[src/rtl/seven_seg_scan_driver.sv]
// Time-multiplexed hex seven-segment driver with shadowed display data,
// per-digit blanking/decimal point, leading-zero suppression and registered outputs.
module seven_seg_scan_driver #(
    parameter int unsigned DIGITS      = 4,
    parameter int unsigned REFRESH_DIV = 100000,
    parameter int unsigned ACTIVE_LOW  = 1
) (
    input  logic                  clk,
    input  logic                  rst,
    input  logic [4*DIGITS-1:0]   value,
    input  logic [DIGITS-1:0]     dp,
    input  logic [DIGITS-1:0]     blank,
    input  logic                  lz_en,
    input  logic                  load,
    output logic [6:0]            seg,
    output logic                  dp_out,
    output logic [DIGITS-1:0]     an
);

    localparam int unsigned PW = (REFRESH_DIV > 1) ? $clog2(REFRESH_DIV) : 1;
    localparam int unsigned IW = (DIGITS > 1) ? $clog2(DIGITS) : 1;
    localparam logic [PW-1:0] PRESC_LAST = PW'(REFRESH_DIV - 1);
    localparam logic [IW-1:0] IDX_LAST   = IW'(DIGITS - 1);
    localparam logic          INV        = (ACTIVE_LOW != 0);

    logic [PW-1:0]         presc_q, presc_d;
    logic [IW-1:0]         idx_q, idx_d;
    logic [4*DIGITS-1:0]   value_q, value_d;
    logic [DIGITS-1:0]     dp_q, dp_d;
    logic [DIGITS-1:0]     blank_q, blank_d;
    logic [6:0]            seg_q, seg_d;
    logic                  dp_out_q, dp_out_d;
    logic [DIGITS-1:0]     an_q, an_d;

    logic [DIGITS-1:0]     lz_sup;
    logic [DIGITS-1:0]     dark;
    logic                  run_zero;
    logic [3:0]            cur_nib;
    logic                  cur_dark;
    logic                  cur_dp;
    logic [6:0]            seg_act;
    logic [DIGITS-1:0]     an_act;

    function automatic logic [6:0] enc7(input logic [3:0] n);
        case (n)
            4'h0:    enc7 = 7'h3F;
            4'h1:    enc7 = 7'h06;
            4'h2:    enc7 = 7'h5B;
            4'h3:    enc7 = 7'h4F;
            4'h4:    enc7 = 7'h66;
            4'h5:    enc7 = 7'h6D;
            4'h6:    enc7 = 7'h7D;
            4'h7:    enc7 = 7'h07;
            4'h8:    enc7 = 7'h7F;
            4'h9:    enc7 = 7'h6F;
            4'hA:    enc7 = 7'h77;
            4'hB:    enc7 = 7'h7C;
            4'hC:    enc7 = 7'h39;
            4'hD:    enc7 = 7'h5E;
            4'hE:    enc7 = 7'h79;
            default: enc7 = 7'h71;
        endcase
    endfunction

    // Scan timing and shadow capture
    always_comb begin
        presc_d = presc_q;
        idx_d   = idx_q;
        if (presc_q == PRESC_LAST) begin
            presc_d = '0;
            idx_d   = (idx_q == IDX_LAST) ? '0 : idx_q + 1'b1;
        end else begin
            presc_d = presc_q + 1'b1;
        end

        value_d = value_q;
        dp_d    = dp_q;
        blank_d = blank_q;
        if (load) begin
            value_d = value;
            dp_d    = dp;
            blank_d = blank;
        end
    end

    // Walk from the most significant nibble down; a digit is suppressed while
    // every nibble from it upward is zero. Digit 0 is never suppressed.
    always_comb begin
        run_zero = 1'b1;
        lz_sup   = '0;
        for (int unsigned k = DIGITS; k > 0; k--) begin
            run_zero = run_zero && (value_q[4*(k-1) +: 4] == 4'h0);
            if (k > 1) begin
                lz_sup[k-1] = lz_en && run_zero;
            end
        end
        dark = blank_q | lz_sup;
    end

    always_comb begin
        cur_nib  = '0;
        cur_dark = 1'b1;
        cur_dp   = 1'b0;
        an_act   = '0;
        for (int unsigned k = 0; k < DIGITS; k++) begin
            if (idx_q == IW'(k)) begin
                cur_nib   = value_q[4*k +: 4];
                cur_dark  = dark[k];
                cur_dp    = dp_q[k];
                an_act[k] = !dark[k];
            end
        end
        seg_act  = cur_dark ? 7'h00 : enc7(cur_nib);
        seg_d    = seg_act ^ {7{INV}};
        dp_out_d = (cur_dp && !cur_dark) ^ INV;
        an_d     = an_act ^ {DIGITS{INV}};
    end

    always_ff @(posedge clk) begin
        if (rst) begin
            presc_q  <= '0;
            idx_q    <= '0;
            value_q  <= '0;
            dp_q     <= '0;
            blank_q  <= '0;
            seg_q    <= {7{INV}};
            dp_out_q <= INV;
            an_q     <= {DIGITS{INV}};
        end else begin
            presc_q  <= presc_d;
            idx_q    <= idx_d;
            value_q  <= value_d;
            dp_q     <= dp_d;
            blank_q  <= blank_d;
            seg_q    <= seg_d;
            dp_out_q <= dp_out_d;
            an_q     <= an_d;
        end
    end

    assign seg    = seg_q;
    assign dp_out = dp_out_q;
    assign an     = an_q;

endmodule

[config.mk]
export PLATFORM = ihp-sg13g2
export DESIGN_NAME = seven_seg_scan_driver
export DESIGN_NICKNAME = d
export VERILOG_FILES = /design/src/rtl/seven_seg_scan_driver.sv
export SDC_FILE = /design/constraint.sdc
export NUM_CORES = 1
export LEC_CHECK = 0
export BUFFER_PORTS_ARGS = -buffer_cell sg13g2_buf_2
export CORE_MARGIN = 20
export CORE_UTILIZATION = 45
export DETAILED_ROUTE_END_ITERATION = 8
export GPL_TIMING_DRIVEN = 0
export MAX_ROUTING_LAYER = Metal4
export PLACE_DENSITY_LB_ADDON = 0.3
export SLEW_MARGIN = 10
export SYNTH_ARGS = -nofsm -noshare
export SYNTH_HDL_FRONTEND = slang
export SYNTH_SLANG_ARGS = --single-unit
[constraint.sdc]
create_clock -name clk -period 1.25 [get_ports clk]
set_clock_uncertainty 0.1 [all_clocks]
set_input_delay 0.25 -clock clk [delete_from_list [all_inputs] [get_ports clk]]
set_output_delay 0.25 -clock clk [all_outputs]
set_load 0.01 [all_outputs]
== Yosys cells after proc, flatten, opt, wreduce, memory -nomap -nowiden ==
Memories as Yosys holds them, arrays and structs flattened.
Index checks and enable logic that the tools add are counted.
Storage, ports and cells
  word-level logic and storage cells: 53
  memory bits (read-only): 112
  memories: 1
  bits in registers: 55
  input bits: 28
  output and inout port bits: 12
Cells by class
  add/sub/neg operators: 2
  equal/unequal tests: 4
  reductions and logical operators: 16
  multiplexer cells: 18
  bitwise gates (word level): 4
Memory list
  (no name shown): depth 16, bits a word 7, read ports 1, clocked after memory_dff 0, wr ports 0, RTL line 45  | case (n)
Operators by type and width (number)
  $add 17x1->17 const B: 1
  $eq 17x17->1 const B: 1
  $mux 4: 4
  $logic_not 4->1: 3
  $mux 1: 12
  $mux 7: 1
  $not 7->7: 1
  $logic_and 1x1->1: 6
  $logic_not 1->1: 5
  $eq 2x2->1 const B: 2
  $not 4->4: 1
  $or 4x4->4: 1
  $add 2x1->2 const B: 1
  $eq 2x1->1 const B: 1
  $logic_not 2->1: 1
  $mux 2: 1
  $reduce_or 2->1: 1
  $not 1->1: 1

== Longest topological paths before layout ==
Gate-level depths: netlist of the first run.
  depth in word-level cells: 12
  gate-level depth with buffers: 7
  mapped depth without buffers: 5

== Worst setup path before layout of the first run ==
No wires, ideal clock.
  path kind: register -> register
  from: register presc_q[0]
  to: register presc_q[16]
  data arrival time: 1027 ps
  clock period less this slack: 1247 ps
  path buffers: 0
  library setup time: 120 ps
  stages on the path, launching flop included: 6
  required time: 1030 ps
  slack: 3 ps
  cells stage by stage: dfrbpq_1 -> nand4_1 -> nor4_2 -> nand4_1 -> xor2_1 -> nor2_2
Between the ends
  cells in the longest elaborated chain, start to end: 2
  elaborated cells on any way between the ends: 3
  those cells by class: add/sub: 1; eq/ne: 1; reduce/logical: 1
RTL lines
  from (decl): RTL line 26  | logic [PW-1:0] presc_q, presc_d;
  from (signal assigned): RTL line 130  | presc_q <= presc_d;
  branches (longest 2 deep; another with $add 17x1->17)
Parallel ways; which one is timed is not known.
A chain may end at the register's enable or synchronous reset.

== Worst setup path after layout of the first run ==
  from: register idx_q[0]
  to: register seg_q[4], in the netlist seg[4]
Between the ends
  cells in the longest elaborated chain, start to end: 8
  elaborated cells on any way between the ends: 15
  those cells by class: eq/ne: 3; mux: 9; bitwise: 1; reduce/logical: 1; memory: 1
RTL lines
  from (decl): RTL line 27  | logic [IW-1:0] idx_q, idx_d;
  from (signal assigned): RTL line 131  | idx_q <= idx_d;
  $logic_not 2->1: RTL line 106  | if (idx_q == IW'(k)) begin
  $mux 4 (4 in series): RTL line 106
  $mem_v2 16x7
  $mux 7 *: RTL line 113  | seg_act = cur_dark ? 7'h00 : enc7(cur_nib);
  $not 7->7 (no line) *
  to (signal assigned): RTL line 126  | seg_q <= {7{INV}};
  to (signal assigned): RTL line 135  | seg_q <= seg_d;
  to (decl): RTL line 31  | logic [6:0] seg_q, seg_d;
Every way passes the cells marked *; elsewhere a longest branch is shown, timed or not.

==> results of run 1 <==
==> worst min-delay path, cell delays in order <==
cell and delay (ns):
buf_2 0.06, nand2_1 0.03, a21oi_1 0.05
==> per-stage QoR <==
| step | setup slack, ns | std cells | util, % |
|---|---|---|---|
| floorplan | 0.00328 | 326 | - |
| global placement | -0.138 | 364 | 54.9 |
| detailed placement | -0.490 | 379 | 55.9 |
| CTS | -0.0530 | 402 | 59.6 |
| global route | -0.131 | 421 | 62.0 |
| finish | -0.0932 | 421 | 62.0 |
==> layout by cell type (no fill, tap or decap) <==
cell type  count
or2_2          1
nor2b_2        1
nor2_1        16
tiehi         55
a21oi_1       27
and4_1         1
or2_1          4
nor2b_1        4
buf_16         2
buf_1         46
inv_1          4
dfrbpq_1      45
xnor2_1        8
mux2_1         2
xor2_1        10
buf_2         44
nand2_1       38
nand3_1       10
nor3_1         3
and2_1         3
or3_1          1
buf_4         12
nand2_2        4
nor3_2         1
buf_8          5
o21ai_1        6
nand2b_1      32
nor4_2         3
nand4_1        5
mux4_1         5
or4_1          1
nor4_1         3
and3_1         2
dfrbpq_2      10
nor2_2         7
==> cell type report <==
cell class                 instances  area [µm²]
fill                             534        3870
sequential                        55        2710
multi-input combinational        198        2070
timing repair buffer              87         855
tie                               55         399
clock buffer                       9         131
buffer                            13         131
inverter                           3        16.3
clock inverter                     1        5.44
==> kinds of logic (layout without fill, tap and decap cells) <==
family / count (synthesis) / after routing / synth area share, %
AO/OA/AOI/OAI: 33 / 33 / 6.17
XOR/XNOR: 18 / 18 / 5.38
buffers and inverters: 18 / 113 / 3.18
flip-flops: 55 / 55 / 55.5
AND/OR/NAND/NOR: 140 / 140 / 25.0
multiplexers: 7 / 7 / 4.67
other: 1 / 55 / 0.149
==> power breakdown <==
part	internal, mW	total, mW	switching [mW]
sequential	2.42	2.45	0.0248
combinational	0.133	0.262	0.129
clock	0.268	0.632	0.364
total	2.82	3.34	0.518
==> timing repair <==
action                     4_1_cts  5_1_grt
pin swaps                        9       16
setup endpoints to repair       23       20
setup buffers                   15       19
gates resized for setup         27       20
==> how the worst min path moves through the flow <==
stage	cells past startpoint	from	slack (ns)	end
4_1_cts	3	blank[3]	0.07	blank_q[3]
3_3_place_gp	2	dp_q[1]	0.19	dp_q[1]
3_5_place_dp	2	dp_q[0]	0.20	dp_q[0]
2_1_floorplan	1	presc_q[0]	0.18	presc_q[0]
5_1_grt	3	dp[3]	0.06	dp_q[3]
6_report	3	dp[0]	0.08	dp_q[0]
==> sequential cells by signal, indices dropped and copies added, names as in the netlist <==
name and count:
idx_q 2, an 4, seg 7, presc_q 17, dp_out 1, value_q 16
blank_q 4, dp_q 4
==> layer usage <==
| metal | global-route usage (%) | wire length [µm] |
|---|---|---|
| Metal5 | - | 0 |
| Metal4 | 0 | 194 |
| Metal3 | 8.89 | 3600 |
| Metal2 | 14.4 | 4770 |
==> results.tsv, run 1 <==
metric	value	unit
synth.most_common_cell	dfrbpq_1	
fin_tns_setup	-0.227	ns
violations	negative setup slack	
ys_dominant_reg_cell	dfrbpq_1	
path_depth	9	
diodes	0	
path_class	reg -> reg	
cts_inserted_buffers	9	
ir_drop	3470	µV
worstSkewPairLatency	0.24	ns
power.total	3.34	mW
first_global_vias	2189	
hpwl	6190	µm
grt.overflow.total	0	
syn_inst	272	
clock-root-buffer	buf_4	
die_x	144	µm
worstSetupEndpoint	seg[4]	
routed_wl	8570	µm
cts.htree.levels	3	
synth_top_area_share	55.5	%
initial_core_util	47.6	%
clk_pin_slew	0.05	ns
die_h	144	µm
row_count	26	
die_area	20700	µm²
relSlewSlack	91.8	%
cellLeakagePower	274	nW
critPathMaxStageDelay	0.23	ns
nWellTaps	0	
synthTopCellsByCount	dfrbpq_1, nand2_1, nand2b_1	
tightest_slew	0.206	ns
synth_area	4860	µm²
status	finished, violations left	
grt_pass1_wl	12900	µm
cp_data_required_time	1.27	ns
crit_path_end_kind	flip-flop	
hold_viol_final	0	
cts_tree	done	
power_density	529	nW/µm²
io_buffers	38	
max_freq	745	MHz
crit_buf_inv	5	
layout.nets	450	
syn2layout_area_growth	30.1	%
synth_cell_types	29	
cap_violations	0	
clock_sinks	55	
holdWs	0.0800	ns
drc	0	
r2r_slack	-0.09	ns
ant_nets	0	
synth_area_leaders	dfrbpq_1, nand2_1, nand2b_1	
rr_startpoint	idx_q[0]	
dr.pass1.iters	6	
drtIter0Drc	68	
drv_fanout	0	
maxSlewViolCount	0	
crit_chain	buf_8, buf_16, mux4_1, buf_2, buf_8, buf_1, a21oi_1, or2_1, nand3_1	
yosysWarnings	1	
finalWeightedCongestion	0.620	
grt_antenna_before_repair	0	
crit_slowest_cell	mux4_1	
track_usage	7.88	%
final_layout_size_suffix_gt1_share	21.4	%
crit_fanout	6	
final_area	6320	µm²
via_per_inst	5.14	
worstSetupStartpointType	flip-flop	
crit_arrival	1.36	ns
ios	40	
reg2regPathDepth	9	
grt_max_degree	9	
syn_area_per_cell	17.9	µm²
rsz0062_at_grt	yes	
clk_path_buf_depth	2	
r2r_end	seg[4]	
min-delay-path-class	in -> reg	
core	10200	µm²
seq_area_frac_synth	55.5	%
layout_setup_ws	-0.0932	ns
crit_family	buffers and inverters	
wire_per_inst	20.3	µm
dr_total_vias	2163	
critPathLaunch	idx_q[0]	
yosys.area.top_type	dfrbpq_1	
finalSetupViolations	6	
holdBufCountCts	0	
crit_top_cell	buf_8	
place_area	5700	µm²
yosys_register_bits	55	
fin_crit_sh	107	%
min_period	1.34	ns
No activity file was read; power rests on OpenSTA's default activity.
==> run 2, diff against run 1 <==
Settings changed: ABC_AREA from default to 1.
==> run 2 against run 1 <==
The flow still finishes with violations (negative setup slack). Fmax is 8.8% lower. Critical path depth is 3 higher. Design area is 3.3% higher. Critical endpoint is now presc_q[12]. Largest cell class unchanged.
==> results.tsv, run 2 <==
metric	value	unit	change
max_freq	679	MHz	was 745 MHz
final_common_cell	buf_1		was tiehi
power_density	527	nW/µm²	was 529 nW/µm²
syn2layout_area_growth	39.3	%	was 30.1%
fill_cells	504		was 534
preCtsSetupSlack	-0.397	ns	was -0.490 ns
violations	negative setup slack		unchanged
routed_wl	9700	µm	was 8570 µm
io_buffers	38		unchanged
track_usage	9.13	%	was 7.88%
final_cell_mix	buf_1, tiehi, buf_2, dfrbpq_1, inv_1		was tiehi, buf_1, dfrbpq_1, buf_2, nand2_1
holdBufCountCts	0		unchanged
final_layout_size_suffix_gt1_share	30.3	%	was 21.4%
yosysWarnings	1		unchanged
crit_arrival	1.49	ns	was 1.36 ns
ys_dominant_reg_cell	dfrbpq_1		unchanged
drv_fanout	0		unchanged
crit_fanout	4		was 6
crit_buf_inv	5		unchanged
synth-xor-area-share	0.310	%	was 5.38%
hold_viol_final	0		unchanged
ios	40		unchanged
drc	0		unchanged
fin_util	65.2	%	was 62.0%
min-delay-path-class	in -> reg		unchanged
ant_nets	0		unchanged
synth_cell_types	23		was 29
grt_pass1_wl	14700	µm	was 12900 µm
tightest_slew	0.203	ns	was 0.206 ns
synthTopCellsByCount	dfrbpq_1, inv_1, nor2_1, o21ai_1, a21oi_1		was dfrbpq_1, nand2_1, nand2b_1
synth_comb_area_leader	simple AND/OR/NAND/NOR gates		unchanged
core	10000	µm²	was 10200 µm²
worstSkewPairLatency	0.24	ns	about the same
cellLeakagePower	254	nW	was 274 nW
largest_reg_flops	17		unchanged
dr_total_vias	2475		was 2163
dr.pass1.iters	4		was 6
cts_tree	done		unchanged
die_x	142	µm	was 144 µm
finalSetupViolations	15		was 6
grt.overflow.total	0		unchanged
diodes	0		unchanged
synth.most_common_cell	dfrbpq_1		unchanged
syn_inst	300		was 272
min_period	1.47	ns	was 1.34 ns
crit_path_end_kind	flip-flop		unchanged
yosys_register_bits	55		unchanged
synthMuxAreaShare	0	%	was 4.67%
path_class	reg -> reg		unchanged
cts_inserted_buffers	9		unchanged
via_per_inst	5.20		was 5.14
cts.htree.levels	3		unchanged
layout_setup_ws	-0.222	ns	was -0.0932 ns
synth_area_leaders	dfrbpq_1, o21ai_1, inv_1		was dfrbpq_1, nand2_1, nand2b_1
status	finished, violations left		unchanged
cap_violations	0		unchanged
layout.nets	500		was 450
synth-compound-area-share	13.7	%	was 6.17%
critPathMaxStageDelay	0.23	ns	about the same
clk_path_buf_depth	2		unchanged
top_register	presc_q		unchanged
synth_area	4680	µm²	was 4860 µm²
clk_pin_slew	0.06	ns	was 0.05 ns
maxSlewViolCount	0		unchanged
die_area	20200	µm²	was 20700 µm²
ir_drop	11200	µV	was 3470 µV
hpwl	6310	µm	was 6190 µm
relSlewSlack	91.9	%	was 91.8%
wire_per_inst	20.4	µm	was 20.3 µm
yosys.area_share.simple	20.2	%	was 25.0%
first_global_vias	2408		was 2189
fin_crit_sh	118	%	was 107%
row_count	26		unchanged
crit_family	simple AND/OR/NAND/NOR gates		was buffers and inverters
syn_area_per_cell	15.6	µm²	was 17.9 µm²
seq_area_frac_synth	57.5	%	was 55.5%
rsz0062_at_grt	yes		unchanged
crit_chain	inv_8, nor3_2, nand4_1, nor3_2, buf_1, buf_2, buf_8, and2_2, nand2_2, inv_2, nor2_2, nor3_2		was buf_8, buf_16, mux4_1, buf_2, buf_8, buf_1, a21oi_1, or2_1, nand3_1
drtIter0Drc	160		was 68
cp_data_required_time	1.27	ns	about the same
synth_top_area_share	57.5	%	was 55.5%
grt_max_degree	9		unchanged
clock-root-buffer	buf_4		unchanged
crit_top_cell	nor3_2		was buf_8
yosys.area.top_type	dfrbpq_1		unchanged
grt_antenna_before_repair	0		unchanged
initial_core_util	46.8	%	was 47.6%
finalWeightedCongestion	0.606		was 0.620
crit_slowest_cell	dfrbpq_2		was mux4_1
worstSetupStartpointType	flip-flop		unchanged
die_h	142	µm	was 144 µm
clock_sinks	55		unchanged
nWellTaps	0		unchanged
-- run 2: cell types whose count changed in the layout (fill, tap and decap cells not counted), moves of 7 or more --
cell / before / now
o21ai_1: 6 / 32
buf_1: 46 / 68
nand2_1: 38 / 18
xor2_1: 10 / 0
xnor2_1: 8 / 1
nand2b_1: 32 / 0
nor2_2: 7 / 15
inv_1: 4 / 36
a22oi_1: 0 / 9
nand2_2: 4 / 11
inv_2: 0 / 15
nor3_2: 1 / 19
-- run 2: kinds of logic (layout without fill, tap and decap cells) --
kind of cell | after synthesis | count (layout)
other cells | 1 | 55
xor+xnor | 1 | 1
compound gates | 69 | 69
buf+inv | 63 | 185
flops | 55 | 55
simple gates | 111 | 111
-- run 2: area by class of cell --
type | instances | area [µm²] | share of cell area, %
Tie cell | 55 | 399 | 6.12
Clock inverter | 1 | 5.44 | 0.0834
Timing Repair Buffer | 109 | 983 | 15.1
Sequential cell | 55 | 2710 | 41.5
Multi-Input combinational cell | 181 | 1850 | 28.3
Inverter | 51 | 318 | 4.87
Clock buffer | 14 | 167 | 2.56
Buffer | 10 | 96.2 | 1.47
-- run 2: tightest hold or removal path, stage by stage --
cell	delay (ns)
buf_2	0.06
inv_1	0.03
a21oi_1	0.05
-- run 2: worst paths after layout --
path	start	end	slack (ns)	depth (start not counted)
max	presc_q[2]	presc_q[12]	-0.22	12
min	value[8]	value_q[8]	0.07	3
max reg2reg	presc_q[2]	presc_q[12]	-0.22	12
min reg2reg	value_q[3]	value_q[3]	0.20	2
-- run 2: per-stage QoR --
step / cells / hold slack, ns / power, mW / TNS [ns] / cell area (µm²)
2_1_floorplan: 354 / 0.147 / 2.61 / -0.324 / 5080
3_3_place_gp: 392 / 0.154 / 2.69 / -3.79 / 5430
3_5_place_dp: 400 / 0.160 / 2.71 / -8.21 / 5480
4_1_cts: 471 / 0.0709 / 3.41 / -1.93 / 6240
5_1_grt: 476 / 0.0576 / 3.54 / -3.37 / 6520
6_report: 476 / 0.0725 / 3.44 / -1.62 / 6520
-- run 2: metal layers --
layer	track usage, %	vias up	routed length (µm)
Metal3	9.35	78	4010
Metal2	18.0	1075	5340
Metal5	-	-	0
Metal1	-	1322	-
Metal4	0	0	352
-- run 2: report_power, final --
group          switching [mW]  internal [mW]
logic                   0.158          0.120
registers              0.0294           2.43
clock network           0.386          0.313
total                   0.574           2.86
-- run 2: repair_timing --
action / 4_1_cts / 5_1_grt
resized for setup: 41 / 55
endpoints found under the setup margin: 23 / 40
pin swaps: 18 / 30
setup buffers: 63 / 27
